## config.mk

```make
export PLATFORM = ihp-sg13g2
export DESIGN_NAME = exec_unit
export DESIGN_NICKNAME = d
export VERILOG_FILES = /design/src/rtl/exec_unit.sv
export SDC_FILE = /design/constraint.sdc
export NUM_CORES = 1
export LEC_CHECK = 0
export BUFFER_PORTS_ARGS = -buffer_cell sg13g2_buf_2
export CORE_MARGIN = 30
export CORE_UTILIZATION = 58
export DETAILED_ROUTE_END_ITERATION = 8
export GPL_TIMING_DRIVEN = 0
export HOLD_SLACK_MARGIN = 0.03
export PLACE_DENSITY = 0.8
export RECOVER_POWER = 25
export SYNTH_ARGS = -nofsm -noshare
export SYNTH_HDL_FRONTEND = slang
export SYNTH_SLANG_ARGS = --single-unit
```

## constraint.sdc

```tcl
create_clock -name clk -period 2.73 [get_ports clk]
set_input_delay 0.273 -clock clk [delete_from_list [all_inputs] [get_ports clk]]
set_output_delay 0.273 -clock clk [all_outputs]
set_load 0.1 [all_outputs]
```

## src/rtl/exec_unit.sv

```systemverilog
`default_nettype none
// ============================================================================
// Module : exec_unit
// Execute stage: single-cycle RV32I ALU plus an iterative RV32M mul/div unit
// behind valid/ready handshakes on both sides.
// Rev    : 1.0  initial release
// ============================================================================
module exec_unit #(
  parameter int XLEN     = 32,
  parameter int ENABLE_M = 1
) (
  input  logic            clk,
  input  logic            reset,
  input  logic            in_valid,
  output logic            in_ready,
  input  logic [4:0]      op_i,
  input  logic [XLEN-1:0] a_i,
  input  logic [XLEN-1:0] b_i,
  input  logic [XLEN-1:0] pass_i,
  output logic            out_valid,
  input  logic            out_ready,
  output logic [XLEN-1:0] y_o,
  output logic [XLEN-1:0] pass_o,
  output logic            illegal_o,
  output logic            busy_o
);

  localparam int               c_shamt_w  = $clog2(XLEN);
  localparam logic [c_shamt_w-1:0] c_cnt_last = c_shamt_w'(XLEN - 1);

  typedef enum logic [1:0] {
    ST_IDLE   = 2'd0,
    ST_MULDIV = 2'd1,
    ST_DONE   = 2'd2
  } state_t;

  state_t r_state, w_state_nxt;

  logic                 w_accept, w_is_alu, w_is_m;
  logic [c_shamt_w-1:0] w_shamt;
  logic [XLEN-1:0]      w_alu_y;

  assign in_ready = (r_state == ST_IDLE) && (!out_valid || out_ready);
  assign w_accept = in_valid && in_ready;
  assign busy_o   = (r_state == ST_MULDIV);
  assign w_is_alu = (op_i <= 5'd10);
  assign w_is_m   = (ENABLE_M != 0) && (op_i[4:3] == 2'b10);
  assign w_shamt  = b_i[c_shamt_w-1:0];

  always_comb begin
    w_alu_y = '0;
    case (op_i)
      5'd0, 5'd10: w_alu_y = a_i + b_i;
      5'd1:        w_alu_y = a_i - b_i;
      5'd2:        w_alu_y = a_i << w_shamt;
      5'd3:        w_alu_y = {{(XLEN-1){1'b0}}, $signed(a_i) < $signed(b_i)};
      5'd4:        w_alu_y = {{(XLEN-1){1'b0}}, a_i < b_i};
      5'd5:        w_alu_y = a_i ^ b_i;
      5'd6:        w_alu_y = a_i >> w_shamt;
      5'd7:        w_alu_y = $signed(a_i) >>> w_shamt;
      5'd8:        w_alu_y = a_i | b_i;
      5'd9:        w_alu_y = a_i & b_i;
      default:     w_alu_y = '0;
    endcase
  end

  // Operand preparation: magnitudes plus the sign flags the op needs.
  logic            w_div_op, w_a_signed, w_b_signed, w_a_neg, w_b_neg;
  logic [XLEN-1:0] w_a_mag, w_b_mag;

  assign w_div_op   = op_i[2];
  assign w_a_signed = w_div_op ? !op_i[0] : (op_i[1:0] == 2'b01 || op_i[1:0] == 2'b10);
  assign w_b_signed = w_div_op ? !op_i[0] : (op_i[1:0] == 2'b01);
  assign w_a_neg    = w_a_signed && a_i[XLEN-1];
  assign w_b_neg    = w_b_signed && b_i[XLEN-1];
  assign w_a_mag    = w_a_neg ? -a_i : a_i;
  assign w_b_mag    = w_b_neg ? -b_i : b_i;

  logic [XLEN-1:0]      r_hi, r_lo, r_mcand;
  logic [c_shamt_w-1:0] r_cnt;
  logic                 r_is_div, r_sel, r_neg_main, r_neg_rem;

  // Multiply keeps {acc, multiplier} in {r_hi, r_lo}; divide keeps {rem, quotient}.
  logic [XLEN:0] w_mul_acc, w_div_shift, w_div_diff;

  assign w_mul_acc   = r_lo[0] ? ({1'b0, r_hi} + {1'b0, r_mcand}) : {1'b0, r_hi};
  assign w_div_shift = {r_hi, r_lo[XLEN-1]};
  assign w_div_diff  = w_div_shift - {1'b0, r_mcand};

  logic [2*XLEN-1:0] w_prod;
  logic [XLEN-1:0]   w_quo, w_rem, w_md_y;

  assign w_prod = r_neg_main ? -{r_hi, r_lo} : {r_hi, r_lo};
  assign w_quo  = r_neg_main ? -r_lo : r_lo;
  assign w_rem  = r_neg_rem  ? -r_hi : r_hi;
  assign w_md_y = r_is_div ? (r_sel ? w_rem : w_quo)
                           : (r_sel ? w_prod[2*XLEN-1:XLEN] : w_prod[XLEN-1:0]);

  always_ff @(posedge clk) begin
    if (reset) r_state <= ST_IDLE;
    else       r_state <= w_state_nxt;
  end

  always_comb begin
    w_state_nxt = r_state;
    case (r_state)
      ST_IDLE:   if (w_accept && w_is_m) w_state_nxt = ST_MULDIV;
      ST_MULDIV: if (r_cnt == c_cnt_last) w_state_nxt = ST_DONE;
      ST_DONE:   w_state_nxt = ST_IDLE;
      default:   w_state_nxt = ST_IDLE;
    endcase
  end

  always_ff @(posedge clk) begin
    if (reset) begin
      y_o        <= '0;
      pass_o     <= '0;
      out_valid  <= 1'b0;
      illegal_o  <= 1'b0;
      r_hi       <= '0;
      r_lo       <= '0;
      r_mcand    <= '0;
      r_cnt      <= '0;
      r_is_div   <= 1'b0;
      r_sel      <= 1'b0;
      r_neg_main <= 1'b0;
      r_neg_rem  <= 1'b0;
    end else begin
      if (w_accept) pass_o <= pass_i;
      case (r_state)
        ST_IDLE: begin
          if (w_accept) begin
            if (w_is_m) begin
              out_valid  <= 1'b0;
              r_cnt      <= '0;
              r_hi       <= '0;
              r_lo       <= w_div_op ? w_a_mag : w_b_mag;
              r_mcand    <= w_div_op ? w_b_mag : w_a_mag;
              r_is_div   <= w_div_op;
              r_sel      <= w_div_op ? op_i[1] : (op_i[1:0] != 2'b00);
              // Divide by zero keeps an all-ones quotient regardless of sign.
              r_neg_main <= (w_a_neg ^ w_b_neg) && !(w_div_op && (b_i == '0));
              r_neg_rem  <= w_div_op && w_a_neg;
            end else begin
              out_valid <= 1'b1;
              y_o       <= w_is_alu ? w_alu_y : '0;
              illegal_o <= !w_is_alu;
            end
          end else if (out_ready) begin
            out_valid <= 1'b0;
          end
        end
        ST_MULDIV: begin
          r_cnt <= r_cnt + c_shamt_w'(1);
          if (r_is_div) begin
            if (!w_div_diff[XLEN]) begin
              r_hi <= w_div_diff[XLEN-1:0];
              r_lo <= {r_lo[XLEN-2:0], 1'b1};
            end else begin
              r_hi <= w_div_shift[XLEN-1:0];
              r_lo <= {r_lo[XLEN-2:0], 1'b0};
            end
          end else begin
            {r_hi, r_lo} <= {w_mul_acc, r_lo[XLEN-1:1]};
          end
        end
        ST_DONE: begin
          y_o       <= w_md_y;
          illegal_o <= 1'b0;
          out_valid <= 1'b1;
        end
        default: ;
      endcase
    end
  end

endmodule
`default_nettype wire
```

## ihp-sg13g2_excerpts/config.mk

```make
# From ihp-sg13g2/config.mk (excerpt)
# The design's config.mk overrides what is set with ?=.
export DONT_USE_CELLS += \
sg13g2_lgcp_1 \
sg13g2_sighold \
sg13g2_slgcp_1 \
sg13g2_dfrbp_2
export MIN_ROUTING_LAYER    ?= Metal2
export MAX_ROUTING_LAYER    ?= Metal5
```

## ihp-sg13g2_excerpts/tech.lef

```lef
# From ihp-sg13g2/lef/sg13g2_tech.lef (excerpt)
LAYER Metal1
  TYPE ROUTING ;
  DIRECTION HORIZONTAL ;
  PITCH 0.42 ;
  WIDTH 0.16 ;
END Metal1
LAYER Metal2
  TYPE ROUTING ;
  DIRECTION VERTICAL ;
  PITCH 0.48 ;
  WIDTH 0.20 ;
END Metal2
LAYER Metal3
  TYPE ROUTING ;
  DIRECTION HORIZONTAL ;
  PITCH 0.42 ;
  WIDTH 0.20 ;
END Metal3
LAYER Metal4
  TYPE ROUTING ;
  DIRECTION VERTICAL ;
  PITCH 0.48 ;
  WIDTH 0.20 ;
END Metal4
LAYER Metal5
  TYPE ROUTING ;
  DIRECTION HORIZONTAL ;
  PITCH 0.42 ;
  WIDTH 0.20 ;
END Metal5
# From ihp-sg13g2/lef/sg13g2_stdcell.lef (excerpt)
SITE CoreSite
  CLASS CORE ;
  SIZE 0.48 BY 3.78 ;
END CoreSite
```

## ihp-sg13g2_excerpts/setRC.tcl

```tcl
# From ihp-sg13g2/setRC.tcl (excerpt)
# Resistance in kohm and capacitance in pF, per um of wire. Final timing uses extracted values instead.
set_layer_rc -layer Metal2 -resistance 2.53519E-03 -capacitance 1.69121E-04
set_layer_rc -layer Metal3 -resistance 1.54329E-03 -capacitance 1.82832E-04
set_layer_rc -layer Metal4 -resistance 6.31424E-04 -capacitance 1.66454E-04
set_layer_rc -layer Metal5 -resistance 6.84051E-04 -capacitance 8.57431E-05
set_wire_rc -signal -resistance 2.07259E-03 -capacitance 1.73072E-04
set_wire_rc -clock -resistance 2.48603E-03 -capacitance 1.44812E-04
```

## ihp-sg13g2_excerpts/cells.lib

```liberty
/* An excerpt, not the whole library; the values are those that the flow read. Cells: for some kinds
   of gate, the type with the most instances after synthesis. Some cells of the worst setup path
   after layout are included. Delay tables are given for some arcs of that path, cut to the rows and
   columns near its slews and loads. The other tables are samples, cut to their first index points.
   Everything else is left out. */
/* ihp-sg13g2/lib/sg13g2_stdcell_typ_1p20V_25C.lib */
library (sg13g2_stdcell_typ_1p20V_25C) {
  delay_model : table_lookup;
  capacitive_load_unit (1,pf);
  leakage_power_unit : "1pW";
  time_unit : "1ns";
  voltage_unit : "1V";
  nom_temperature : 25;
  nom_voltage : 1.2;
  operating_conditions (sg13g2_stdcell_typ_1p20V_25C) {
    process : 1;
    temperature : 25;
    voltage : 1.2;
  }
  power_lut_template (POWER_7x7ds1) {
    variable_1 : input_transition_time;
    variable_2 : total_output_net_capacitance;
  }
  lu_table_template (TIMING_DELAY_7x7ds1) {
    variable_1 : input_net_transition;
    variable_2 : total_output_net_capacitance;
  }
  cell (sg13g2_a21oi_1) {
    area : 9.072;
    pin (Y) {
      direction : "output";
      function : "!((A1*A2)+B1)";
      max_capacitance : 0.3;
      timing () {
        related_pin : "A1";
        timing_sense : negative_unate;
        timing_type : combinational;
        cell_rise (TIMING_DELAY_7x7ds1) {
          index_1 ("0.0966, 0.174, 0.3294");
          index_2 ("0.001, 0.0234, 0.039");
          values ( \
            "0.0726478, 0.211162, 0.301619", \
            "0.0867366, 0.238452, 0.33006", \
            "0.104241, 0.286579, 0.384197" \
          );
        }
      }
    }
    pin (A1) {
      direction : "input";
      capacitance : 0.00301392;
    }
    pin (A2) {
      direction : "input";
      capacitance : 0.00304949;
    }
    pin (B1) {
      direction : "input";
      capacitance : 0.00287829;
    }
  }
  cell (sg13g2_buf_1) {
    area : 7.2576;
    cell_leakage_power : 110.317;
    pin (X) {
      direction : "output";
      function : "A";
      max_capacitance : 0.3;
      timing () {
        related_pin : "A";
        timing_sense : positive_unate;
        timing_type : combinational;
        cell_fall (TIMING_DELAY_7x7ds1) {
          index_1 ("0.0966, 0.174");
          index_2 ("0.001, 0.0234");
          values ( \
            "0.0854813, 0.142136", \
            "0.105421, 0.163464" \
          );
        }
      }
    }
    pin (A) {
      direction : "input";
      capacitance : 0.00226339;
    }
  }
  cell (sg13g2_dfrbpq_2) {
    area : 50.8032;
    pin (Q) {
      direction : "output";
      function : "IQ";
      max_capacitance : 0.6;
      timing () {
        related_pin : "CLK";
        timing_sense : non_unate;
        timing_type : rising_edge;
        cell_fall (TIMING_DELAY_7x7ds1) {
          index_1 ("0.0186, 0.0966");
          index_2 ("0.001, 0.0468");
          values ( \
            "0.166796, 0.229169", \
            "0.204373, 0.266674" \
          );
        }
      }
    }
    pin (CLK) {
      direction : "input";
      capacitance : 0.00277906;
    }
    pin (D) {
      direction : "input";
      capacitance : 0.00142328;
    }
    pin (RESET_B) {
      direction : "input";
      capacitance : 0.00513072;
    }
    ff (IQ,IQN) {
      clear : "RESET_B'";
      clocked_on : "CLK";
      next_state : "D";
    }
  }
  cell (sg13g2_nand2_1) {
    area : 7.2576;
    cell_leakage_power : 81.2456;
    pin (Y) {
      direction : "output";
      function : "!(A*B)";
      max_capacitance : 0.3;
    }
    pin (A) {
      direction : "input";
      capacitance : 0.00288593;
    }
    pin (B) {
      direction : "input";
      capacitance : 0.00297812;
    }
  }
  cell (sg13g2_nand4_1) {
    area : 10.8864;
    pin (Y) {
      direction : "output";
      function : "!(A*B*C*D)";
      max_capacitance : 0.3;
      timing () {
        related_pin : "A";
        timing_sense : negative_unate;
        timing_type : combinational;
        cell_fall (TIMING_DELAY_7x7ds1) {
          index_1 ("0.0186, 0.0966, 0.174");
          index_2 ("0.001, 0.0234, 0.039");
          values ( \
            "0.0571422, 0.23621, 0.358715", \
            "0.0832838, 0.269501, 0.392465", \
            "0.101703, 0.302745, 0.426483" \
          );
        }
      }
    }
    pin (A) {
      direction : "input";
      capacitance : 0.00287103;
    }
    pin (B) {
      direction : "input";
      capacitance : 0.00301034;
    }
    pin (C) {
      direction : "input";
      capacitance : 0.00302907;
    }
    pin (D) {
      direction : "input";
      capacitance : 0.00299934;
    }
  }
  cell (sg13g2_nor2_1) {
    area : 7.2576;
    cell_leakage_power : 82.9235;
    pin (Y) {
      direction : "output";
      function : "!(A+B)";
      max_capacitance : 0.3;
      internal_power () {
        related_pin : "B";
        rise_power (POWER_7x7ds1) {
          index_1 ("0.0186, 0.0966");
          index_2 ("0.001, 0.0234, 0.039");
          values ( \
            "0.00214703, 0.00254861, 0.00255102", \
            "0.00206685, 0.00230515, 0.00233929" \
          );
        }
      }
    }
    pin (A) {
      direction : "input";
      capacitance : 0.00304068;
    }
    pin (B) {
      direction : "input";
      capacitance : 0.00291906;
    }
  }
  cell (sg13g2_nor4_2) {
    area : 21.7728;
    pin (Y) {
      direction : "output";
      function : "!(A+B+C+D)";
      max_capacitance : 0.6;
      timing () {
        related_pin : "D";
        timing_sense : negative_unate;
        timing_type : combinational;
        cell_rise (TIMING_DELAY_7x7ds1) {
          index_1 ("0.0186, 0.0966, 0.174");
          index_2 ("0.001, 0.0468, 0.078");
          values ( \
            "0.0622659, 0.339914, 0.524625", \
            "0.0865372, 0.365531, 0.550956", \
            "0.10441, 0.392836, 0.578081" \
          );
        }
      }
    }
    pin (A) {
      direction : "input";
      capacitance : 0.00575888;
    }
    pin (B) {
      direction : "input";
      capacitance : 0.00571716;
    }
    pin (C) {
      direction : "input";
      capacitance : 0.00567206;
    }
    pin (D) {
      direction : "input";
      capacitance : 0.00553397;
    }
  }
  cell (sg13g2_o21ai_1) {
    area : 9.072;
    cell_leakage_power : 126.64;
    pin (Y) {
      direction : "output";
      function : "!((A1+A2)*B1)";
      max_capacitance : 0.3;
    }
    pin (A1) {
      direction : "input";
      capacitance : 0.00337155;
    }
    pin (A2) {
      direction : "input";
      capacitance : 0.0033406;
    }
    pin (B1) {
      direction : "input";
      capacitance : 0.00320963;
    }
  }
  cell (sg13g2_or4_1) {
    area : 14.5152;
    pin (X) {
      direction : "output";
      function : "(A+B+C+D)";
      max_capacitance : 0.3;
      timing () {
        related_pin : "A";
        timing_sense : positive_unate;
        timing_type : combinational;
        cell_fall (TIMING_DELAY_7x7ds1) {
          index_1 ("0.0186, 0.0966");
          index_2 ("0.001, 0.0234");
          values ( \
            "0.186325, 0.273292", \
            "0.21251, 0.299456" \
          );
        }
      }
    }
    pin (A) {
      direction : "input";
      capacitance : 0.00258785;
    }
    pin (B) {
      direction : "input";
      capacitance : 0.00249715;
    }
    pin (C) {
      direction : "input";
      capacitance : 0.00246439;
    }
    pin (D) {
      direction : "input";
      capacitance : 0.00238229;
    }
  }
  cell (sg13g2_xnor2_1) {
    area : 14.5152;
    pin (Y) {
      direction : "output";
      function : "!(A^B)";
      max_capacitance : 0.3;
      timing () {
        related_pin : "B";
        timing_sense : non_unate;
        timing_type : combinational;
        cell_fall (TIMING_DELAY_7x7ds1) {
          index_1 ("0.0966, 0.174, 0.3294");
          index_2 ("0.001, 0.0234, 0.039");
          values ( \
            "0.0675306, 0.173567, 0.238452", \
            "0.0833229, 0.204682, 0.272579", \
            "0.103702, 0.256029, 0.332223" \
          );
        }
      }
    }
    pin (A) {
      direction : "input";
      capacitance : 0.00562179;
    }
    pin (B) {
      direction : "input";
      capacitance : 0.00508831;
    }
  }
}
```

======== Cells and area after synthesis, for the excerpt's cell types ========
cells by type
  cell              count  total area (sq um)
  nor2_1            502    3643.3
  nand2_1           497    3607.0
  o21ai_1           394    3574.4
  buf_1             374    2714.3
  a21oi_1           344    3120.8
  xnor2_1           255    3701.4
  nand4_1           26     283.0
  or4_1             22     319.3
  nor4_2            11     239.5
  other types (31)  1391   22432.0
  total             3816   43635.1

======== Slew, load and delay along the final worst setup path ========
Loads are pin plus wire capacitance. Wire resistance can move a delay away from a plain table lookup.
start of the path
  kind .................................... register to register
  clock arrival at the launching flip-flop .. 0.3814 ns
arcs
  cell      pins      transitions   wire delay to the input (ns)  input transition (ns)  load capacitance (pF)  cell delay (ns)
  dfrbpq_2  CLK -> Q  rise -> fall  0.0000                        0.0268                 0.0100                 0.1829
  buf_8     A -> X    fall -> fall  0.0001                        0.0290                 0.0229                 0.0757
  or4_1     A -> X    fall -> fall  0.0004                        0.0241                 0.0195                 0.2596
  or4_1     D -> X    fall -> fall  0.0006                        0.0982                 0.0165                 0.2270
  nor4_2    D -> Y    fall -> rise  0.0005                        0.0869                 0.0114                 0.1470
  nand4_1   C -> Y    rise -> fall  0.0002                        0.1567                 0.0102                 0.1959
  buf_1     A -> X    fall -> fall  0.0001                        0.1522                 0.0066                 0.1143
  nor4_2    D -> Y    fall -> rise  0.0001                        0.0339                 0.0102                 0.1227
  nand4_1   A -> Y    rise -> fall  0.0002                        0.1480                 0.0043                 0.1241
  buf_2     A -> X    fall -> fall  0.0000                        0.1012                 0.0169                 0.1204
  nor4_2    D -> Y    fall -> rise  0.0005                        0.0398                 0.0155                 0.1565
  nand3b_1  B -> Y    rise -> fall  0.0004                        0.1871                 0.0080                 0.1507
  nand2b_2  A_N -> Y  fall -> fall  0.0001                        0.1063                 0.0114                 0.1494
  buf_8     A -> X    fall -> fall  0.0001                        0.0699                 0.0470                 0.1033
  buf_16    A -> X    fall -> fall  0.0018                        0.0336                 0.0289                 0.0751
  buf_16    A -> X    fall -> fall  0.0008                        0.0218                 0.0520                 0.0735
  buf_2     A -> X    fall -> fall  0.0001                        0.0252                 0.0100                 0.0762
  buf_8     A -> X    fall -> fall  0.0001                        0.0280                 0.0161                 0.0728
  o21ai_1   A2 -> Y   fall -> rise  0.0002                        0.0218                 0.0074                 0.1045
  xnor2_1   B -> Y    rise -> fall  0.0001                        0.1072                 0.0100                 0.1133
  o21ai_1   A2 -> Y   fall -> rise  0.0002                        0.0789                 0.0322                 0.3044
  nand3_1   C -> Y    rise -> fall  0.0012                        0.3423                 0.0048                 0.1538
  a21oi_1   A1 -> Y   fall -> rise  0.0000                        0.1054                 0.0030                 0.0869
at the end point
  data arrival time ....................... 3.5789 ns
  data required time ...................... 2.9867 ns
  setup slack ............................. -0.5922 ns

==> impl_results.md <==
- Sw power: 3.05 mW
- Failing checks: max-fanout violations, negative setup slack
- Layout cell share with drive strength beyond 1: under 10%
- CP Capture Type: flop
- Min-delay src: out_ready
- H-Tree Depth: 5
- Wire per inst: 34.8 µm
- Worst Setup SP: r_lo[2]
- #FFs+latches synth: 173
- Avg Synthesized Cell Area: 11.4 µm²
- Max clock buf depth: 3
- Final Setup Violations: 66
- Final cell count without fillers: roughly 4,600
- Clk sinks: around 170
- Worst hold stages: 4
- Data arrival, critical path: 3.58 ns
- Synthesized area: 0.0436 mm²
- Initial DRC Count: 3,796
- DP HPWL: roughly 130,000 µm
- Setup tns final: -26.18 ns
- Top post-synthesis cells by area: dfrbpq_1, xnor2_1, nor2_1, nand2_1, o21ai_1
- Die ar.: 0.112 mm²
- Post-synth top area cell: dfrbpq_1
- DRC Markers: 0
- Max_slew headroom: 81.0%
- Detailed-route via count: 32,700
- CP startpoint kind: flop
- Post-Syn Instances: approximately 3,800
- Global-route wire length before repair: roughly 220,000 µm
- Num rows: 72
- Top Ports: 173
- PD cells: 185 mW/mm²
- Worst hold margin: 0.215 ns
- Combinational power share: 35.3%
- Yosys top cell area share: roughly a fifth
- Worst-margin pin slew: 0.476 ns
- GRT Total Usage: 17.5%
- Final hold vios: 0
- Yosys cell types: 40
- Sequential share of the synthesized area: 19.4%
- Total Power: 9.75 mW
- Post-route ant nets: 0
- Vias/cell: about 7
- Largest net degree at the start of global routing: 17
- Core Util, Final: 70.6%
- PortBufs: 111
- Final RePlAce weighted congestion: 0.725
- # fillers: between 3,000 and 4,000
- Period minus WS final: 3.32 ns
- CTS Buf Count: 49
- Initial antenna violation count: 0
- Total Wirelength: approximately 160,000 µm
- Hold Crit Class: input port to flop
- Synthesis-to-layout area growth: 20.5%
- CP Class: flop to flop
- Placed Instances: 4,376
- Area after DPL: 0.0479 mm²
- Int Power: between 6 and 7 mW
- RSZ-0062 raised after global routing: yes
- Syn. warnings: 1
- Pins over their fanout limit: 1
- Clock transition at path regs: 0.03 ns
- Worst-Skew Late Latency: around 0.4 ns
- DR pass1 iterations: 5
- Remaining global-route overflow: 0
- Fin crit share: 122%
- CTS root buf: buf_8
- LEAKAGE: 1660 nW
- Reg-to-Reg Start: r_lo[2]
- Crit Path Max Fanout: 6
- Vias in the first global route: approximately 29,000
- Clock power share: between 20% and 30%
- VDD IR-drop max: 12.0 mV
- Core Region: ~0.074 mm²
- Fmax: 301 MHz
- Die width: 334 µm
- CTS tree: built
- Die Ht: 334 µm
- Outcome: finished, violations left
- Post-route clock skew: roughly 0.022 ns
- Final Max Slew Viols: 0
- Seq pwr share: 37.1%
- Max Cap Viol: 0
- Worst EP required: 2.99 ns
- Sw Ratio: 31.3%
- Post-layout instance area: around 0.053 mm²
- Tap Cells: 0
- Reg2reg path depth: 22
- Antenna fix cells: 0
- Initial cell density of the core: 58.6%
- Post-Place Setup Slack: -1.23 ns
- Layout Nets: 4,727
- Setup WS post-layout: -0.592 ns
kinds of logic (layout without fill, tap and decap cells):
logic type             Yosys count  count (layout)  share of synthesized area, %
buffers and inverters          605            1250                          10.8
other                            1             173                        0.0166
XOR/XNOR                       327             327                          10.9
AND/OR/NAND/NOR               1594            1594                          30.5
flip-flops                     173             173                          19.4
multiplexers                   139             139                          5.96
AO/OA/AOI/OAI                  977             977                          22.4
critical path, stage by stage, from the launching register on:
cell	delay (ns)
dfrbpq_2	0.18
buf_8	0.08
or4_1	0.26
or4_1	0.23
nor4_2	0.15
nand4_1	0.20
buf_1	0.11
nor4_2	0.12
nand4_1	0.12
buf_2	0.12
nor4_2	0.16
nand3b_1	0.15
nand2b_2	0.15
buf_8	0.10
buf_16	0.08
buf_16	0.07
buf_2	0.08
buf_8	0.07
o21ai_1	0.10
xnor2_1	0.11
o21ai_1	0.30
nand3_1	0.15
a21oi_1	0.09
per-layer routing:
layer,global-route usage [%],wire length [µm],up-vias
Metal2,41.6,64100,14900
Metal3,24.9,62700,3158
Metal4,5.78,32900,225
Metal1,-,-,14400
Metal5,0.158,1610,-
final timing paths:
check	endpoint	slack [ns]
hold reg to reg	y_o[8]	0.29
hold / removal	out_valid	0.22
setup / recovery	y_o[3]	-0.59
setup reg to reg	y_o[3]	-0.59
area by class of cell:
type | instances | area, µm² | area share (%)
repair buffers | 607 | 5820 | 11.1
tie cells | 173 | 1260 | 2.39
multi-input cells | 3037 | 30900 | 58.8
plain buffers | 456 | 3820 | 7.26
inverters | 125 | 693 | 1.32
clock inverters | 13 | 70.8 | 0.135
clock buffers | 49 | 1500 | 2.86
flip-flops and latches | 173 | 8490 | 16.1
power groups by stage:
stage / sequential [mW] / clock, mW / combinational (mW)
CTS: 3.62 / 2.65 / 3.21
finish: 3.62 / 2.69 / 3.44
floorplan: 3.84 / 0 / 1.78
detailed placement: 3.64 / 0 / 2.82
global route: 3.62 / 2.79 / 3.62
global placement: 3.64 / 0 / 2.68
placed cells by master, fill, tap and decap left out, drive strengths merged, types with 32 or more instances in the layout:
master          n
a21o           65
a21oi         345
a221oi         93
a22oi          80
and2           65
buf          1080
dfrbpq        173
dlygate4sd3    32
inv           138
mux2          135
nand2         498
nand2b         80
nand3          85
nor2          504
nor2b          54
nor3          114
nor4           35
o21ai         394
or2            40
tiehi         173
xnor2         255
xor2           72
cell usage after synthesis:
| master | count |
|---|---|
| nor2_1 | 502 |
| a21oi_1 | 344 |
| a21o_1 | 65 |
| nand2b_2 | 2 |
| o21ai_1 | 394 |
| inv_1 | 124 |
| or4_1 | 22 |
| dfrbpq_1 | 173 |
| nand3_1 | 85 |
| nand3b_1 | 20 |
| xnor2_1 | 255 |
| mux2_1 | 135 |
| nor3_2 | 6 |
| buf_2 | 73 |
| or2_1 | 40 |
| nor2b_1 | 53 |
| inv_2 | 1 |
| nand2b_1 | 78 |
| nor4_1 | 24 |
| mux4_1 | 4 |
| a22oi_1 | 80 |
| nor2_2 | 2 |
| nor3_1 | 108 |
| or3_1 | 27 |
| nor2b_2 | 1 |
| nand4_1 | 26 |
| buf_16 | 3 |
| a21oi_2 | 1 |
| buf_4 | 20 |
| and2_1 | 65 |
| xor2_1 | 72 |
| a221oi_1 | 93 |
| tiehi | 1 |
| and3_1 | 18 |
| nand2_1 | 497 |
| buf_1 | 374 |
| buf_8 | 10 |
| and4_1 | 6 |
| nor4_2 | 11 |
| nand2_2 | 1 |
repair_timing:
item,4_1_cts,5_1_grt
endpoints found under the setup margin,76,73
setup buffers,141,67
pin swaps,173,132
resized for setup,173,81
cloned,0,0
hold endpoints to repair,13,19
hold buffers,13,19
flip-flops by register name, summed over array words and instances (netlist names):
register	count
illegal_o	1
out_valid	1
pass_o	32
r_cnt	5
r_hi	32
r_is_div	1
r_lo	32
r_mcand	32
r_neg_main	1
r_neg_rem	1
r_sel	1
r_state	2
y_o	32
Note: power is estimated with default switching activity, not from simulation.
